File: src/rtl/result_drain_buffer_pkg.sv
// Shared definitions for the matmul result drain path: output word geometry
// and the drain FSM state type.
package out0_pkg;

    // Width of one matmul result word.
    localparam int OUT0_WIDTH = 16;

    // Number of buffered entries (power of two); one entry holds one word per
    // buffer instance.
    localparam int OUT0_DEPTH = 8;

    // Drain FSM: IDLE waits for a stored entry, SEND serializes one entry
    // word-by-word onto the downstream port.
    typedef enum logic {
        IDLE = 1'b0,
        SEND = 1'b1
    } drain_state_e;

endpackage : out0_pkg

File: src/rtl/result_drain_buffer_if.sv
// Bundles the matmul result capture port and the serialized downstream port.
// The slave modport is the buffer's view; the master modport is the view of
// whatever feeds results in and drains beats out.
interface result_drain_buffer_if
    import out0_pkg::*;
#(
    parameter int NUMBER_OF_BUFFER_INSTANCES = 4,
    parameter int OUT_WIDTH                  = OUT0_WIDTH
);

    localparam int IDX_W = (NUMBER_OF_BUFFER_INSTANCES > 1) ?
                           $clog2(NUMBER_OF_BUFFER_INSTANCES) : 1;

    // Capture side: one result beat carries a word from every instance.
    logic                 in_valid;
    logic [OUT_WIDTH-1:0] in_data [NUMBER_OF_BUFFER_INSTANCES];

    // Drain side: one word per handshake, tagged with its instance index.
    logic                 m_valid;
    logic                 m_ready;
    logic [OUT_WIDTH-1:0] m_data;
    logic [IDX_W-1:0]     m_inst_idx;
    logic                 m_last;

    modport master (
        output in_valid,
        output in_data,
        output m_ready,
        input  m_valid,
        input  m_data,
        input  m_inst_idx,
        input  m_last
    );

    modport slave (
        input  in_valid,
        input  in_data,
        input  m_ready,
        output m_valid,
        output m_data,
        output m_inst_idx,
        output m_last
    );

endinterface : result_drain_buffer_if

File: src/rtl/result_drain_buffer_fifo.sv
// Entry-wide circular buffer for matmul results: one write port and one
// asynchronous read port, both a full entry (all instance words) wide.
module result_fifo
    import out0_pkg::*;
#(
    parameter int NUMBER_OF_BUFFER_INSTANCES = 4,
    parameter int OUT_WIDTH                  = OUT0_WIDTH,
    parameter int DEPTH                      = OUT0_DEPTH
) (
    input  logic                                                  clk,
    input  logic                                                  rst,
    input  logic                                                  wr_en_i,
    input  logic [NUMBER_OF_BUFFER_INSTANCES-1:0][OUT_WIDTH-1:0] wr_data_i,
    input  logic                                                  pop_i,
    output logic [NUMBER_OF_BUFFER_INSTANCES-1:0][OUT_WIDTH-1:0] rd_data_o,
    output logic [$clog2(DEPTH):0]                                count_o,
    output logic                                                  full_o,
    output logic                                                  empty_o
);

    localparam int PTR_W = (DEPTH > 1) ? $clog2(DEPTH) : 1;
    localparam int CNT_W = $clog2(DEPTH) + 1;

    typedef logic [NUMBER_OF_BUFFER_INSTANCES-1:0][OUT_WIDTH-1:0] entry_t;

    entry_t           mem_q [DEPTH];
    logic [PTR_W-1:0] wr_ptr_q, wr_ptr_d;
    logic [PTR_W-1:0] rd_ptr_q, rd_ptr_d;
    logic [CNT_W-1:0] count_q, count_d;
    logic             wr_fire;
    logic             pop_fire;

    // Fullness comes from the registered count only, so a write that lands
    // in the same cycle as a pop from a full buffer is still refused.
    assign full_o   = (count_q == CNT_W'(DEPTH));
    assign empty_o  = (count_q == '0);
    assign count_o  = count_q;
    assign wr_fire  = wr_en_i && !full_o;
    assign pop_fire = pop_i && !empty_o;

    // Asynchronous read of the entry currently being drained.
    assign rd_data_o = mem_q[rd_ptr_q];

    // Next-state pointers and occupancy; pointers wrap to zero in the same cycle.
    always_comb begin
        wr_ptr_d = wr_ptr_q;
        rd_ptr_d = rd_ptr_q;
        count_d  = count_q;
        if (wr_fire) begin
            wr_ptr_d = (wr_ptr_q == PTR_W'(DEPTH - 1)) ? '0 : wr_ptr_q + 1'b1;
        end
        if (pop_fire) begin
            rd_ptr_d = (rd_ptr_q == PTR_W'(DEPTH - 1)) ? '0 : rd_ptr_q + 1'b1;
        end
        case ({wr_fire, pop_fire})
            2'b10:   count_d = count_q + 1'b1;
            2'b01:   count_d = count_q - 1'b1;
            default: count_d = count_q;
        endcase
    end

    // Pointer and occupancy registers.
    always_ff @(posedge clk) begin
        if (rst) begin
            wr_ptr_q <= '0;
            rd_ptr_q <= '0;
            count_q  <= '0;
        end else begin
            wr_ptr_q <= wr_ptr_d;
            rd_ptr_q <= rd_ptr_d;
            count_q  <= count_d;
        end
    end

    // Entry storage; contents are not cleared by reset.
    always_ff @(posedge clk) begin
        if (wr_fire) begin
            mem_q[wr_ptr_q] <= wr_data_i;
        end
    end

endmodule : result_fifo

File: src/rtl/result_drain_buffer.sv
// Captures whole matmul result beats (one word per buffer instance) without
// backpressuring the source, and drains them one word per handshake with the
// instance index and an end-of-entry marker.
module result_drain_buffer
    import out0_pkg::*;
#(
    parameter int NUMBER_OF_BUFFER_INSTANCES = 4,
    parameter int OUT_WIDTH                  = OUT0_WIDTH,
    parameter int DEPTH                      = OUT0_DEPTH
) (
    input  logic                    clk,
    input  logic                    rst,
    result_drain_buffer_if.slave    bus,
    output logic [$clog2(DEPTH):0]  count,
    output logic                    full,
    output logic                    empty,
    output logic                    overflow
);

    localparam int N     = NUMBER_OF_BUFFER_INSTANCES;
    localparam int IDX_W = (N > 1) ? $clog2(N) : 1;
    localparam int CNT_W = $clog2(DEPTH) + 1;
    localparam logic [IDX_W-1:0] LAST_IDX = IDX_W'(N - 1);

    typedef logic [N-1:0][OUT_WIDTH-1:0] entry_t;

    drain_state_e     state_q;
    logic [IDX_W-1:0] beat_idx_q;
    logic             m_valid_q;
    logic             m_last_q;
    logic             overflow_q;

    entry_t wr_entry;
    entry_t rd_entry;
    logic   wr_accept;
    logic   pop;
    logic   more_entries;

    // Pack the instance-indexed capture words into one storage entry.
    always_comb begin
        wr_entry = '0;
        for (int unsigned i = 0; i < N; i++) begin
            wr_entry[i] = bus.in_data[i];
        end
    end

    assign wr_accept = bus.in_valid && !full;

    // The final word of an entry is being accepted downstream.
    assign pop = (state_q == SEND) && bus.m_ready && (beat_idx_q == LAST_IDX);

    // An entry remains after this pop if more than one was stored, or a new
    // one lands in the same cycle; either way SEND continues without a bubble.
    assign more_entries = (count > CNT_W'(1)) || wr_accept;

    result_fifo #(
        .NUMBER_OF_BUFFER_INSTANCES (N),
        .OUT_WIDTH                  (OUT_WIDTH),
        .DEPTH                      (DEPTH)
    ) u_fifo (
        .clk       (clk),
        .rst       (rst),
        .wr_en_i   (bus.in_valid),
        .wr_data_i (wr_entry),
        .pop_i     (pop),
        .rd_data_o (rd_entry),
        .count_o   (count),
        .full_o    (full),
        .empty_o   (empty)
    );

    // Drain FSM: walks beat_idx across the head entry, one word per handshake.
    always_ff @(posedge clk) begin
        if (rst) begin
            state_q    <= IDLE;
            beat_idx_q <= '0;
            m_valid_q  <= 1'b0;
            m_last_q   <= 1'b0;
        end else begin
            unique case (state_q)
                IDLE: begin
                    if (count != '0) begin
                        state_q    <= SEND;
                        m_valid_q  <= 1'b1;
                        beat_idx_q <= '0;
                        m_last_q   <= (N == 1);
                    end
                end
                SEND: begin
                    if (bus.m_ready) begin
                        if (beat_idx_q == LAST_IDX) begin
                            beat_idx_q <= '0;
                            if (more_entries) begin
                                m_last_q <= (N == 1);
                            end else begin
                                state_q   <= IDLE;
                                m_valid_q <= 1'b0;
                                m_last_q  <= 1'b0;
                            end
                        end else begin
                            beat_idx_q <= beat_idx_q + 1'b1;
                            m_last_q   <= ((beat_idx_q + 1'b1) == LAST_IDX);
                        end
                    end
                end
                default: begin
                    state_q   <= IDLE;
                    m_valid_q <= 1'b0;
                    m_last_q  <= 1'b0;
                end
            endcase
        end
    end

    // Sticky record that a result beat arrived while the buffer was full.
    always_ff @(posedge clk) begin
        if (rst) begin
            overflow_q <= 1'b0;
        end else if (bus.in_valid && full) begin
            overflow_q <= 1'b1;
        end
    end

    assign bus.m_valid    = m_valid_q;
    assign bus.m_last     = m_last_q;
    assign bus.m_inst_idx = beat_idx_q;
    assign bus.m_data     = rd_entry[beat_idx_q];
    assign overflow       = overflow_q;

endmodule : result_drain_buffer

File: src/flat_wrapper.sv
// flat-port wrapper written by rule: the top's interface ports become plain ports
module result_drain_buffer_flat import out0_pkg::*;
#(
    parameter int NUMBER_OF_BUFFER_INSTANCES = 4,
    parameter int OUT_WIDTH                  = OUT0_WIDTH,
    parameter int DEPTH                      = OUT0_DEPTH
)
  (clk, rst, count, full, empty, overflow, bus_in_valid, bus_in_data, bus_m_ready, bus_m_valid, bus_m_data, bus_m_inst_idx, bus_m_last);
  result_drain_buffer_if #(.NUMBER_OF_BUFFER_INSTANCES(NUMBER_OF_BUFFER_INSTANCES), .OUT_WIDTH(OUT_WIDTH)) bus_i ();
  input  logic clk;
  input  logic rst;
  output logic [$clog2(DEPTH):0] count;
  output logic full;
  output logic empty;
  output logic overflow;
  input wire logic [$bits(bus_i.in_valid)-1:0] bus_in_valid;
  input wire logic [$bits(bus_i.in_data)-1:0] bus_in_data;
  input wire logic [$bits(bus_i.m_ready)-1:0] bus_m_ready;
  output wire logic [$bits(bus_i.m_valid)-1:0] bus_m_valid;
  output wire logic [$bits(bus_i.m_data)-1:0] bus_m_data;
  output wire logic [$bits(bus_i.m_inst_idx)-1:0] bus_m_inst_idx;
  output wire logic [$bits(bus_i.m_last)-1:0] bus_m_last;
  assign bus_i.in_valid = bus_in_valid;
  assign bus_i.in_data = {>>{bus_in_data}};
  assign bus_i.m_ready = bus_m_ready;
  assign bus_m_valid = bus_i.m_valid;
  assign bus_m_data = bus_i.m_data;
  assign bus_m_inst_idx = bus_i.m_inst_idx;
  assign bus_m_last = bus_i.m_last;
  result_drain_buffer #(.NUMBER_OF_BUFFER_INSTANCES(NUMBER_OF_BUFFER_INSTANCES), .OUT_WIDTH(OUT_WIDTH), .DEPTH(DEPTH)) u_core (.clk(clk), .rst(rst), .bus(bus_i), .count(count), .full(full), .empty(empty), .overflow(overflow));
endmodule
File: config.mk
export PLATFORM = ihp-sg13g2
export DESIGN_NAME = result_drain_buffer_flat
export DESIGN_NICKNAME = d
export VERILOG_FILES = /design/src/rtl/result_drain_buffer_pkg.sv /design/src/rtl/result_drain_buffer_if.sv /design/src/rtl/result_drain_buffer_fifo.sv /design/src/rtl/result_drain_buffer.sv /design/src/flat_wrapper.sv
export SDC_FILE = /design/constraint.sdc
export NUM_CORES = 1
export LEC_CHECK = 0
export BUFFER_PORTS_ARGS = -buffer_cell sg13g2_buf_1
export CAP_MARGIN = 20
export CORE_AREA = 22 22 316 319
export CTS_CLUSTER_DIAMETER = 120
export DETAILED_ROUTE_END_ITERATION = 10
export DIE_AREA = 0 0 338 341
export PLACE_DENSITY = 0.8
export REMOVE_ABC_BUFFERS = 1
export SYNTH_ARGS = -nofsm -noshare
export SYNTH_HDL_FRONTEND = slang
export SYNTH_HIERARCHICAL = 1
export SYNTH_SLANG_ARGS = --single-unit
File: constraint.sdc
create_clock -name clk -period 1.4 [get_ports clk]
set_clock_uncertainty 0.05 [all_clocks]
set_input_delay 0.28 -clock clk [delete_from_list [all_inputs] [get_ports clk]]
set_output_delay 0.28 -clock clk [all_outputs]
set_load 0.02 [all_outputs]
==> impl_metrics.json <==
{
  "required_ps": 1070,
  "syn_area_per_cell_sq_um": 31.08,
  "min_period_ps": 1885,
  "setup_viol": 480,
  "outcome": "finished, violations left",
  "power.density_nw_per_um2": 757.2,
  "cts_max_path_buffers": 3,
  "wl_per_cell_um": 34.43,
  "core_area_sq_um": 86610,
  "antenna_found_initial": 0,
  "p_leak_nw": 2347,
  "critPathKind": "reg2out",
  "drive_gt1_frac": 0.1572,
  "top_level_ports": 95,
  "yosysUniqueCellTypes": 36,
  "worstSetupStartpointType": "flip-flop",
  "worstHoldPathType": "in2reg",
  "syn_inst": 1513,
  "wl_metal2_um": 44570,
  "ys_ff_latch": 531,
  "endpoint": "bus_m_data[14]",
  "fin_nets": 2378,
  "grt_pass1_vias": 15530,
  "regToRegSetupSlack_ps": -130,
  "numCtsBuffers": 84,
  "multiInputGateArea_sq_um": 16830,
  "maxSlewViolCount": 0,
  "viasPerCell": 6.062,
  "clk-insertion-delay-late_ps": 320,
  "regArea_sq_um": 26020,
  "overflow": 0,
  "area_growth_syn_to_layout_pct": 26.04,
  "grt_pass1_wl_um": 117800,
  "fin_area_sq_um": 59270,
  "drv_fanout": 1,
  "grt_util_all_layers": 0.08725,
  "path_clk_slew_ps": 30,
  "routed_wl_um": 79950,
  "rsz0062_at_grt": "yes",
  "post-route-period-util": 1.346,
  "relSlewSlack": 0.9157,
  "worst_slack_ps": -484.7,
  "irDropWorstVdd_mv": 8.367,
  "drt_pass1_iterations": 5,
  "fp-row-count": 78,
  "reg2reg_to": "u_core/u_fifo/mem_q[0][50]$_DFFE_PP_",
  "worstPathMaxFanout": 7,
  "drt_iter0_drc": 587,
  "dp_hpwl_um": 55320,
  "dr_total_vias": 14080,
  "gp_congestion": 0.4770,
  "cap_viol_max_count": 0,
  "violations": "max-fanout violations, negative setup slack",
  "cts-root-buf": "buf_16",
  "drcViolationCount": 0,
  "die_w_um": 338,
  "timing.critical_path.to_type": "primary output",
  "ant_nets": 0,
  "die_h_um": 341,
  "synth_top_flop_cell": "dfrbpq_1",
  "ff2ff_path_depth": 10,
  "nWellTaps": 0,
  "diodes": 0,
  "finalHoldViolations": 0,
  "metal4_length_um": 1029,
  "ys_seq_area_frac": 0.5532,
  "cts_tree": "done",
  "grt_max_degree": 17,
  "io_buffer_count": 94,
  "h-tree-depth": 4,
  "worst_pin_slew_ps": 211.5,
  "dieArea_sq_um": 115300,
  "fmax_mhz": 530.6,
  "cp.arrival_ps": 1550,
  "n_fill_cell": 3293,
  "yosysWarnings": 5,
  "place_area_sq_um": 51820,
  "final_core_utilization": 0.6843,
  "cts_sinks": 531,
  "start_util": 0.5429,
  "wl_metal3_um": 34320,
  "timing.rr.start": "u_core/u_fifo/count_o[1]$_SDFFE_PP0P_",
  "netlist_area_sq_um": 47020
}
## final cells by class
type	instances	area share
multi-input combinational	800	0.2840
timing repair buffer	357	0.1365
tie	531	0.06502
clock buffer	98	0.07500
inverter	5	0.0004898
sequential	531	0.4390
## cells in the final DEF, fill, tap and decap left out, types with 4 or more instances in the layout
cell	netlist	final
mux2_2	10	10
tiehi	2	531
nor4_2	4	4
buf_16	32	200
buf_8	97	92
inv_1	4	4
mux4_1	144	144
nand2b_1	5	5
o21ai_1	6	6
a21oi_1	7	7
buf_4	5	5
nor2b_1	5	5
or4_2	4	4
nor2_1	15	14
buf_1	26	118
dfrbpq_1	531	528
mux2_1	567	567
buf_2	15	40
nand3_1	5	5
## logic make-up (layout without fill, tap and decap cells)
| logic type | after synthesis | after routing | synth area share |
|---|---|---|---|
| mux | 721 | 721 | 0.3397 |
| xor+xnor | 6 | 6 | 0.001852 |
| other cells | 2 | 531 | 0.0003087 |
| buf+inv | 180 | 460 | 0.08859 |
| flops | 531 | 531 | 0.5532 |
| simple gates | 58 | 58 | 0.01323 |
| compound gates | 15 | 15 | 0.003125 |
## Yosys cell counts (all sizes together), types with 4 or more instances
master,n,area share
nor2b,5,0.00096
dfrbpq,531,0.55
nor4,6,0.0023
mux4,144,0.12
nand2b,6,0.0013
mux2,577,0.22
nand3,5,0.00096
inv,5,0.00062
or4,4,0.0014
a21oi,7,0.0014
buf,175,0.088
nor2,15,0.0023
nor3,4,0.00093
o21ai,6,0.0012
## routing by layer
| metal | up-vias | track usage | part of all wire |
|---|---|---|---|
| Metal1 | 7282 | - | - |
| Metal2 | 6628 | 0.2169 | 0.56 |
| Metal3 | 160 | 0.1393 | 0.43 |
| Metal4 | 6 | 0 | 0.013 |
| Metal5 | - | 0 | 0.00031 |
## power by group
group / switching [W] / internal [W]
registers: 0.00108 / 0.0244
logic: 0.00148 / 0.00310
clock network: 0.00472 / 0.0101
## registers in the layout (all words and copies together), names as in the netlist, named ones only
name and flops:
u_core/u_fifo/mem_q 512, u_core/u_fifo/wr_ptr_q 3, u_core/bus.m_valid 1, u_core/u_fifo/count_o 4, u_core/u_fifo/rd_ptr_q 3, u_core/state_q 1
u_core/bus.m_last 1, u_core/bus.m_inst_idx 2, u_core/overflow 1
## per-stage QoR
stage	hold slack [ps]	power, W	setup WS, ps	cells	setup TNS, ps
after global placement	220.8	0.02943	-170.3	2171	-10720
after detailed placement	233.4	0.02965	-181.1	2171	-13950
final	108.2	0.04488	-484.7	2322	-36600
after CTS	62.71	0.04466	-534.5	2283	-9656
after floorplan	248.9	0.02834	-3741	1867	-700120
after global routing	78.28	0.04601	-586.3	2322	-61640
## worst max-delay path, stage by stage, from the launching register on
cell and delay [ps]:
dfrbpq_2 210, buf_16 100, buf_2 110, buf_1 100
mux4_1 220, mux2_1 140, mux4_1 240, buf_8 100
## repair_timing
action,in CTS,in global routing
gates resized for setup,57,161
setup buffers,14,42
pin swaps,4,8
setup endpoints to repair,133,370
hold buffers,0,0
## worst min path at each step
stage	from	endpoint	slack (ps)	depth (start not counted)
final	rst	u_core/overflow$_SDFFE_PP0P_	110	2
after global routing	rst	u_core/overflow$_SDFFE_PP0P_	80	2
after CTS	rst	u_core/overflow$_SDFFE_PP0P_	60	2
after detailed placement	u_core/bus.m_last$_SDFFE_PP0P_	u_core/bus.m_last$_SDFFE_PP0P_	230	2
after global placement	u_core/overflow$_SDFFE_PP0P_	u_core/overflow$_SDFFE_PP0P_	220	2
after floorplan	u_core/u_fifo/mem_q[4][0]$_DFFE_PP_	u_core/u_fifo/mem_q[4][0]$_DFFE_PP_	250	1
Power figures use the tool's default switching activity.
